<file path="src/rtl/timer_prescaler.sv">
// Clock-enable prescaler for the 8-bit timer: power-of-two or arbitrary divide-by-N,
// with ratio changes staged until a period boundary. Optional clk_out via TIMER_PRESCALER_CLKOUT_EN.
module timer_prescaler #(
    parameter int CNT_W = 8,
    parameter int SEL_W = 3
) (
    input  logic             clk,
    input  logic             rst,
    input  logic             en,
    input  logic             load,
    input  logic             mode,
    input  logic [SEL_W-1:0] div_sel,
    input  logic [CNT_W-1:0] div_val,
    output logic             tick,
`ifdef TIMER_PRESCALER_CLKOUT_EN
    output logic             clk_out,
`endif
    output logic [CNT_W-1:0] cnt,
    output logic             pend
);

    logic             act_mode;
    logic [SEL_W-1:0] act_sel;
    logic [CNT_W-1:0] act_val;
    logic             pnd_mode;
    logic [SEL_W-1:0] pnd_sel;
    logic [CNT_W-1:0] pnd_val;

    logic [CNT_W:0]   n_full;
    logic [CNT_W-1:0] term;
    logic [CNT_W-1:0] cnt_next;
    logic             at_term;
    logic             apply;
    int               shamt;

    // N is formed one bit wider so that 2^CNT_W is representable; term is N-1 truncated.
    always_comb begin
        n_full = '0;
        shamt  = 0;
        if (act_mode) begin
            n_full = (CNT_W+1)'(act_val) + (CNT_W+1)'(1);
        end else begin
            shamt = int'(act_sel) + 1;
            if (shamt > CNT_W)
                shamt = CNT_W;
            n_full = (CNT_W+1)'(1) << shamt;
        end
        term = CNT_W'(n_full - (CNT_W+1)'(1));
    end

    assign at_term = (cnt == term);
    // Frozen counter is a safe boundary too: no partial period is in flight to the timer.
    assign apply   = pend & (~en | at_term);

    always_comb begin
        cnt_next = cnt;
        if (apply)
            cnt_next = '0;
        else if (en)
            cnt_next = at_term ? '0 : cnt + CNT_W'(1);
    end

    always_ff @(posedge clk or negedge rst) begin
        if (!rst) begin
            cnt  <= '0;
            tick <= 1'b0;
        end else begin
            cnt  <= cnt_next;
            tick <= en & at_term;
        end
    end

`ifdef TIMER_PRESCALER_CLKOUT_EN
    logic [CNT_W-1:0] half;

    assign half = CNT_W'(n_full >> 1);

    // Low for floor(N/2) counts, high for the remaining ceil(N/2).
    always_ff @(posedge clk or negedge rst) begin
        if (!rst)
            clk_out <= 1'b0;
        else if (apply)
            clk_out <= 1'b0;
        else if (en)
            clk_out <= (cnt_next >= half);
    end
`endif

    always_ff @(posedge clk or negedge rst) begin
        if (!rst) begin
            act_mode <= 1'b0;
            act_sel  <= '0;
            act_val  <= '0;
            pnd_mode <= 1'b0;
            pnd_sel  <= '0;
            pnd_val  <= '0;
            pend     <= 1'b0;
        end else begin
            if (apply) begin
                act_mode <= pnd_mode;
                act_sel  <= pnd_sel;
                act_val  <= pnd_val;
            end
            // A load on the apply edge queues behind the value being applied.
            if (load) begin
                pnd_mode <= mode;
                pnd_sel  <= div_sel;
                pnd_val  <= div_val;
                pend     <= 1'b1;
            end else if (apply) begin
                pend     <= 1'b0;
            end
        end
    end

endmodule
</file>
<file path="config.mk">
export PLATFORM = ihp-sg13g2
export DESIGN_NAME = timer_prescaler
export DESIGN_NICKNAME = d
export VERILOG_FILES = /design/src/rtl/timer_prescaler.sv
export SDC_FILE = /design/constraint.sdc
export NUM_CORES = 1
export LEC_CHECK = 0
export ABC_AREA = 1
export BUFFER_PORTS_ARGS = -buffer_cell sg13g2_buf_2
export CAP_MARGIN = 20
export CORE_MARGIN = 24
export CORE_UTILIZATION = 55
export CTS_CLUSTER_DIAMETER = 100
export CTS_CLUSTER_SIZE = 4
export DETAILED_ROUTE_END_ITERATION = 6
export GPL_ROUTABILITY_DRIVEN = 0
export MAX_ROUTING_LAYER = Metal4
export PLACE_DENSITY = 0.78
export SYNTH_ARGS = -nofsm -noshare
export SYNTH_HDL_FRONTEND = slang
export SYNTH_SLANG_ARGS = --single-unit
</file>
<file path="constraint.sdc">
create_clock -name clk -period 3.8 [get_ports clk]
set_input_delay 0.38 -clock clk [delete_from_list [all_inputs] [get_ports clk]]
set_output_delay 0.38 -clock clk [all_outputs]
set_load 0.05 [all_outputs]
</file>
==> impl_metrics.tcl, run 1 <==
set metrics [dict create \
    startpoint_type "flip-flop" \
    cp_top_family "simple AND/OR/NAND/NOR gates" \
    finalHoldViolations 0 \
    cts_root_buf "buf_4" \
    fin_cells 287 \
    nNetsFinal 299 \
    via_per_inst 5.50 \
    antenna_found_initial 0 \
    synthToLayoutAreaGrowth_pct 11.5 \
    setup_viol 0 \
    wl_metal3_um 2410 \
    switching_share_pct 27.8 \
    drt_iter0_markers 49 \
    fp.coreArea_um2 6020 \
    seqPwrFrac_pct 57.5 \
    finalPower_w 0.00102 \
    path_clk_slew_ns 0.04 \
    die_area_um2 16300 \
    cp_max_fo 8 \
    wl_metal4_um 115 \
    finalMaxSlewViolations 0 \
    hold_path.class "reg -> reg" \
    crit_required_ns 3.90 \
    wl_per_cell_um 20.0 \
    clockPowerShare_pct 17.5 \
    grt_pass1_wl_um 9260 \
    p_switching_w 0.000283 \
    dieWidth_um 128 \
    dp.cells 272 \
    worst_path_largest_cell_delay_ns 0.20 \
    ir_drop_uv 2580 \
    cts_buffers 9 \
    cp_cell_sequence "buf_1, inv_2, a21oi_1, a21oi_1, inv_1, nor2_1, nand2_1, nor2_1, nand2_1, nand2_1, nand3_1, nand2_1, nand3_1, nand2_2, nand2_2, buf_1, nand2_1, nand2_1" \
    routed.top_layer "Metal4" \
    dp_hpwl_um 4550 \
    clock-sinks 34 \
    ys_types 21 \
    p_leak_nw 151 \
    n_antenna_cell 0 \
    cp_slowest_cell "dfrbpq_1" \
    crit_top_cell "nand2_1" \
    drv_fanout 0 \
    fin_crit_sh_pct 54.7 \
    drtAntennaViolNets 0 \
    critPathBufInv 4 \
    tapCellCount 0 \
    initial_core_util_pct 58.1 \
    port_buffers 25 \
    h-tree-depth 3 \
    ys_seq_elements 34 \
    finalInstanceArea_um2 3900 \
    cts_setup_buffers 0 \
    max_cap_violations 0 \
    crit_path_end_kind "flip-flop" \
    path_class "reg -> reg" \
    first_pass_iters 4 \
    ctsHoldBuffers 0 \
    p_per_area_nw_per_um2 261 \
    syn_nets 257 \
    netlist_area_um2 3500 \
    avgSynthCellArea_um2 14.5 \
    rsz0062_at_grt "no" \
    p_int_w 0.000736 \
    clock_latency_ns 0.22 \
    ys_warn_count 1 \
    drive_gt1_share_pct 16.7 \
    cp.arrival_ns 2.18 \
    placed_cell_area_um2 3740 \
    grt_usage_pct 7.24 \
    timing.fmax_mhz 481 \
    yosysSeqAreaShare_pct 47.6 \
    tightest_slew_ns 0.274 \
    synthCells 241 \
    grt_pass1_vias 1598 \
    overflow 0 \
    fin_skew_ns 0.00617 \
    clk_path_buf_depth 2 \
    die_y_um 128 \
    wl_metal2_um 3220 \
    row_count 20 \
    drc 0 \
    pin_count 26 \
    cts_tree "built" \
    maxSlewHeadroom_pct 89.1 \
    cts_resized 0 \
    status "finished, final reports clean" \
    drt-total-wl_um 5740 \
    grt_max_degree 9 \
    fin_crit_ns 2.08 \
    tns_ns 0 \
    vias 1578 \
    pwr-share-comb_pct 25.0 \
]
[final timing paths]
| kind | startpoint | to | depth (start not counted) | slack (ns) |
|---|---|---|---|---|
| setup / recovery | act_mode | act_val[3] | 18 | 1.72 |
| hold / removal | pnd_sel[1] | act_sel[1] | 2 | 0.30 |
| setup reg to reg | act_mode | act_val[3] | 18 | 1.72 |
| hold reg to reg | pnd_sel[1] | act_sel[1] | 2 | 0.30 |
| max in group asynchronous | rst | act_val[3] | 4 | 2.74 |
| min in group asynchronous | rst | pend | 1 | 0.33 |
[logic make-up after synthesis]
| logic type | share of synthesized area [%] |
|---|---|
| compound gates | 2.33 |
| xor+xnor | 2.07 |
| buf+inv | 4.92 |
| flops | 47.6 |
| mux | 6.22 |
| simple gates | 36.9 |
[layout make-up]
class / instances / area (um^2)
clock buffers: 9 / 131
clock inverters: 6 / 32.7
fillers: 319 / 2120
inverters: 19 / 105
multi-input cells: 183 / 1660
flip-flops and latches: 34 / 1670
repair buffers: 36 / 307
[stage by stage]
step	hold WS, ns	utilization [%]	setup slack, ns
floorplan	0.265	-	2.24
global placement	0.277	62.1	1.90
detailed placement	0.282	62.1	1.76
CTS	0.294	64.8	1.73
global route	0.303	64.8	1.50
finish	0.296	64.8	1.72
[layout by cell type (no fill, tap or decap)]
cell type	count
nor3_2	1
nor2_2	4
and2_1	2
mux2_1	12
nand3_1	35
buf_2	25
xnor2_1	5
nor3_1	2
buf_4	9
nor2_1	20
nor2b_1	4
nand2_2	8
nand2b_1	5
nand4_1	3
o21ai_1	1
nand2_1	73
inv_1	24
inv_2	1
dfrbpq_1	34
buf_1	11
a21oi_1	8
[state kept, by name (all words and copies together) (netlist names)]
name / flops
pend: 1
act_sel: 3
cnt: 8
act_val: 8
pnd_sel: 3
tick: 1
act_mode: 1
pnd_val: 8
pnd_mode: 1
[power groups by stage]
stage	registers [W]	clock network [W]	logic, W
after floorplan	0.000607	0	0.000175
after global placement	0.000591	0	0.000247
after detailed placement	0.000592	0	0.000254
after CTS	0.000587	0.000183	0.000255
after global routing	0.000593	0.000199	0.000285
final	0.000586	0.000178	0.000255
[synthesized netlist by cell type, drive strengths merged]
library cell,count,share of area (%)
a21oi,8,2.1
mux2,12,6.2
nor2,24,5.4
dfrbpq,34,48
nand3,35,9.1
buf,5,1.9
nor2b,4,1.0
nand4,3,0.93
and2,2,0.52
nor3,3,0.98
inv,19,3.0
o21ai,1,0.26
nand2,81,18
xnor2,5,2.1
nand2b,5,1.3
[per-layer routing]
metal / track usage (%) / vias up
Metal1: - / 891
Metal2: 13.7 / 666
Metal3: 7.81 / 21
Metal4: 0 / 0
Metal5: - / -
[worst reg2reg max path: stages (launching register included)]
cell and delay, ns:
dfrbpq_1 0.20, buf_1 0.16, inv_2 0.11, a21oi_1 0.07, a21oi_1 0.11, inv_1 0.06, nor2_1 0.07, nand2_1 0.12
nor2_1 0.09, nand2_1 0.10, nand2_1 0.07, nand3_1 0.09, nand2_1 0.05, nand3_1 0.17, nand2_2 0.12, nand2_2 0.10
buf_1 0.15, nand2_1 0.06, nand2_1 0.06
Power figures use the tool's default switching activity.
==> inputs of run 2 (changes only) <==
clock period = 2.1 ns   (was 3.8 ns; I/O delays follow)
==> run 2 against run 1 <==
  * Critical path depth is 1 lower
  * Global-route usage is 0.16 points higher
  * Combinational power is 84% higher
  * Sequential power is 81% higher
  * Utilization is 0.51 points higher
  * Final cell count is 1.4% higher
  * Clock skew is 0.0011 ns lower
  * Register-to-register slack worse by 1.5 ns
==> impl_metrics.tcl, run 2 (synthesized netlist as in run 1, its figures left out) <==
set metrics [dict create \
    path_class "reg -> reg" \
    finalMaxSlewViolations 0 \
    fin_crit_ns 1.86 \
    tns_ns 0 \
    final_cell_mix "nand2_1 (73), nand3_1 (35), dfrbpq_1 (34)" \
    grt_max_degree 9 \
    reg_top3 "act_val (8), cnt (8), pnd_val (8)" \
    finalInstanceArea_um2 3930 \
    dp_hpwl_um 4720 \
    crit_path_end_kind "flip-flop" \
    row_count 20 \
    n_antenna_cell 0 \
    rsz0062_at_grt "no" \
    drv_fanout 0 \
    grt_pass1_vias 1647 \
    die_area_um2 16300 \
    die_y_um 128 \
    p_leak_nw 151 \
    final_common_cell "nand2_1" \
    path_clk_slew_ns 0.04 \
    fp.coreArea_um2 6020 \
    crit_required_ns 2.21 \
    final_core_util_pct 65.3 \
    tapCellCount 0 \
    drt_iter0_markers 78 \
    via_per_inst 5.62 \
    multi_input_comb_area_um2 1660 \
    overflow 0 \
    nNetsFinal 303 \
    grt_use_metal3_pct 7.77 \
    pin_count 26 \
    fin_skew_ns 0.00511 \
    clock_latency_ns 0.23 \
    busiest_layer "Metal2" \
    clk_path_buf_depth 2 \
    hold_path.class "in -> reg" \
    vias 1634 \
    drt-total-wl_um 5960 \
    timing.fmax_mhz 538 \
    cts_buffers 9 \
    wl_per_cell_um 20.5 \
    regArea_um2 1670 \
    cts_tree "built" \
    fin_crit_sh_pct 88.4 \
    cts_root_buf "buf_4" \
    placed_cell_area_um2 3730 \
    setup_viol 0 \
    cp.arrival_ns 1.96 \
    grt_pass1_wl_um 9470 \
    dieWidth_um 128 \
    port_buffers 25 \
    grt_usage_pct 7.40 \
    clock-sinks 34 \
    synthToLayoutAreaGrowth_pct 12.4 \
    drive_gt1_share_pct 16.8 \
    initial_core_util_pct 58.1 \
    max_cap_violations 0 \
    metal4_usage_pct 0 \
    maxSlewHeadroom_pct 88.3 \
    grt_use_metal2_pct 14.3 \
    ctsHoldBuffers 0 \
    first_pass_iters 4 \
    finalHoldViolations 0 \
    ir_drop_uv 5580 \
    tightest_slew_ns 0.293 \
    drtAntennaViolNets 0 \
    h-tree-depth 3 \
    drc 0 \
    p_per_area_nw_per_um2 471 \
    fillers 307 \
    startpoint_type "flip-flop" \
    cp_max_fo 8 \
    antenna_found_initial 0 \
    status "finished, final reports clean" \
]
run 2: cell count changes in the layout (fill, tap and decap cells not counted):
cell	change
buf_2	+1
buf_1	+3
run 2: critical path, cell delays in order (launching register included):
cell and delay [ns]:
dfrbpq_1 0.25, nand2_2 0.08, nor2_2 0.06, nand3_1 0.16, nor2_2 0.14, nor2_1 0.09
nand2_1 0.05, nand2_2 0.06, nand2_1 0.06, nand2_1 0.06, nand2_1 0.04, nand2_1 0.05
nor2_1 0.08, nand3_1 0.13, nand2_2 0.11, buf_1 0.18, nand3_1 0.10, nand2_1 0.05
run 2: power by group:
| group | internal (W) | switching [W] | total [W] |
|---|---|---|---|
| clock | 0.000165 | 0.000159 | 0.000324 |
| sequential | 0.000998 | 0.0000641 | 0.00106 |
| combinational | 0.000173 | 0.000295 | 0.000468 |
| total | 0.00134 | 0.000518 | 0.00185 |
run 2: layout make-up:
| type | count | share of cell area [%] |
|---|---|---|
| Clock buffer | 9 | 3.32 |
| Multi-Input combinational cell | 183 | 42.3 |
| Sequential cell | 34 | 42.3 |
| Clock inverter | 6 | 0.830 |
| Inverter | 19 | 2.68 |
| Timing Repair Buffer | 40 | 8.58 |
run 2: metrics by stage:
| stage | hold WS [ns] | worst slack (ns) | power (W) | instances |
|---|---|---|---|---|
| after global routing | 0.142 | 0.00436 | 0.00196 | 291 |
| after global placement | 0.278 | 0.286 | 0.00152 | 271 |
| after detailed placement | 0.295 | 0.190 | 0.00153 | 271 |
| after CTS | 0.161 | 0.161 | 0.00186 | 286 |
| final | 0.171 | 0.243 | 0.00185 | 291 |
| after floorplan | 0.265 | 0.543 | 0.00142 | 241 |
run 2: timing repair:
action / 4_1_cts / 5_1_grt
setup endpoints to repair: 0 / 9
resized for setup: 0 / 1
setup buffers: 0 / 5
run 2: routing by layer:
| layer | up-vias | share of wire (%) | wire, um |
|---|---|---|---|
| Metal5 | - | 0 | 0 |
| Metal4 | 0 | 3.9 | 231 |
| Metal3 | 41 | 42 | 2490 |
| Metal2 | 694 | 54 | 3240 |
| Metal1 | 899 | - | - |
run 2: final timing paths:
path / start / to / slack [ns] / cells after the start
setup / recovery: act_val[0] / act_val[2] / 0.24 / 17
hold / removal: div_val[5] / pnd_val[5] / 0.17 / 2
setup reg to reg: act_val[0] / act_val[2] / 0.24 / 17
hold reg to reg: pnd_sel[1] / act_sel[1] / 0.30 / 2
max in group asynchronous: rst / cnt[1] / 1.58 / 2
min in group asynchronous: rst / pnd_val[6] / 0.21 / 1
==> inputs of run 3 (changes only) <==
ABC_AREA = not set   (was 1)
PLACE_DENSITY = 0.77   (was 0.78)
TNS_END_PERCENT = 5   (was not set)
==> run 3 against run 2 <==
  * Worst hold slack improved by 0.0038 ns
  * First-iteration DRC count up 37%
  * Sequential share of layout area decreased by 1.7 points
  * Utilization down 2.4 points
  * Routed wire length increased by 11%
  * Largest power group unchanged
  * Highest routed layer unchanged
==> impl_metrics.tcl, run 3 <==
set metrics [dict create \
    port_buffers 25 \
    tns_ns 0 \
    row_count 21 \
    setup_viol 0 \
    p_leak_nw 173 \
    p_switching_w 0.000457 \
    ir_drop_uv 3290 \
    max_cap_violations 0 \
    ctsHoldBuffers 0 \
    final_cell_mix "dfrbpq_1 (34), nand3_1 (29), nand2_1 (26)" \
    synthSimpleGateAreaFrac_pct 22.7 \
    hold_path.class "in -> reg" \
    drt_iter0_markers 107 \
    p_int_w 0.00140 \
    drt-total-wl_um 6640 \
    final_core_util_pct 62.9 \
    synthToLayoutAreaGrowth_pct 9.66 \
    synth-xor-area-share_pct 4.27 \
    grt_max_degree 9 \
    drive_gt1_share_pct 17.8 \
    fin_crit_ns 1.73 \
    via_per_inst 6.21 \
    tightest_slew_ns 0.351 \
    finalHoldViolations 0 \
    cp_max_fo 8 \
    avgSynthCellArea_um2 16.9 \
    ys_seq_elements 34 \
    wl_metal2_um 3450 \
    yosysTopAreaCellShare_pct 44.5 \
    maxSlewHeadroom_pct 86.0 \
    rsz0062_at_grt "no" \
    wl_metal4_um 254 \
    dieWidth_um 130 \
    clk_path_buf_depth 2 \
    drc 0 \
    cts_setup_buffers 0 \
    regArea_um2 1670 \
    n_antenna_cell 0 \
    ys.flop_type "dfrbpq_1" \
    final_common_cell "dfrbpq_1" \
    wl_metal3_um 2940 \
    pin_count 26 \
    clock_latency_ns 0.23 \
    wl_per_cell_um 24.6 \
    cts_resized 0 \
    cts_buffers 9 \
    dp_hpwl_um 5120 \
    netlist_area_um2 3740 \
    crit_path_end_kind "flip-flop" \
    first_pass_iters 4 \
    overflow 0 \
    pwr-share-comb_pct 24.7 \
    path_clk_slew_ns 0.04 \
    path_class "reg -> reg" \
    startpoint_type "flip-flop" \
    die_y_um 130 \
    multi_input_comb_area_um2 1850 \
    clock-sinks 34 \
    switching_share_pct 24.6 \
    seqPwrFrac_pct 57.7 \
    cts_root_buf "buf_4" \
    grt_usage_pct 7.89 \
    grt_pass1_wl_um 11200 \
    crit_required_ns 2.20 \
    status "finished, final reports clean" \
    timing.fmax_mhz 579 \
    fin_skew_ns 0.00935 \
    h-tree-depth 3 \
    initial_core_util_pct 57.4 \
    die_area_um2 17000 \
    finalMaxSlewViolations 0 \
    clockPowerShare_pct 17.6 \
    yosysSeqAreaShare_pct 44.5 \
    vias 1676 \
    fin_crit_sh_pct 82.2 \
    synth_top_area_cell "dfrbpq_1" \
    synth_compound_area_share_pct 8.87 \
    tapCellCount 0 \
    synth_comb_area_leader "simple AND/OR/NAND/NOR gates" \
    synthMuxAreaShare_pct 13.7 \
    ys_types 26 \
    fp.coreArea_um2 6520 \
    syn_nets 237 \
    drtAntennaViolNets 0 \
    p_per_area_nw_per_um2 454 \
    synthTopCellsByArea "dfrbpq_1 (45%), nand3_1 (7.0%), mux2_2 (6.9%)" \
    cts_tree "built" \
    nNetsFinal 282 \
    synth_commonest_cells "dfrbpq_1 (34), nand3_1 (29), nand2_1 (26)" \
    synth.most_common_cell "dfrbpq_1" \
    cp.arrival_ns 1.83 \
    ys_warn_count 1 \
    antenna_found_initial 0 \
    fillers 341 \
    reg_top3 "act_val (8), cnt (8), pnd_val (8)" \
    grt_pass1_vias 1812 \
    drv_fanout 0 \
    synthCells 221 \
]
[run 3: layout make-up]
type,instances,share of cell area (%)
Clock inverter,6,0.796
Timing Repair Buffer,46,9.25
Sequential cell,34,40.6
Inverter,7,0.929
Clock buffer,9,3.19
Multi-Input combinational cell,168,45.2
[run 3: cell families (layout without fill, tap and decap cells)]
family,after synthesis,in the layout
compound gates,33,33
buf+inv,19,68
mux,27,27
flops,34,34
simple gates,97,97
xor+xnor,11,11
[run 3: worst paths after layout]
path,slack [ns],start,cells after the start,endpoint
min in group asynchronous,0.18,rst,1,act_val[6]
min reg2reg,0.33,pnd_val[3],1,pnd_val[3]
max in group asynchronous,1.38,rst,3,pnd_val[0]
max,0.37,act_sel[2],8,act_val[7]
min,0.17,mode,2,pnd_mode
max reg2reg,0.37,act_sel[2],8,act_val[7]
[run 3: per-layer routing]
layer	track usage (%)	part of all wire, %
Metal2	14.2	52
Metal3	8.94	44
Metal4	0.240	3.8
Metal5	-	0
[run 3: power by group through the flow]
stage,logic (W),clock network (W),registers [W]
after CTS,0.000458,0.000336,0.00107
after detailed placement,0.000457,0,0.00108
final,0.000459,0.000327,0.00107
after floorplan,0.000429,0,0.00107
after global placement,0.000444,0,0.00108
after global routing,0.000507,0.000362,0.00109
[run 3: critical path: stages (launching register included)]
cell	delay, ns
dfrbpq_1	0.25
nor2b_2	0.17
nand2_1	0.10
mux2_2	0.16
nand4_1	0.14
mux2_1	0.25
buf_1	0.26
mux2_2	0.24
nand3_1	0.04
[run 3: per-stage QoR]
| stage | worst slack (ns) | area, um^2 | power, W | std cells | hold WS [ns] |
|---|---|---|---|---|---|
| floorplan | 0.698 | 3740 | 0.00150 | 221 | 0.307 |
| global placement | 0.430 | 3940 | 0.00152 | 255 | 0.322 |
| detailed placement | 0.389 | 3940 | 0.00154 | 255 | 0.328 |
| CTS | 0.371 | 4100 | 0.00187 | 270 | 0.166 |
| global route | 0.250 | 4100 | 0.00196 | 270 | 0.151 |
| finish | 0.374 | 4100 | 0.00186 | 270 | 0.175 |
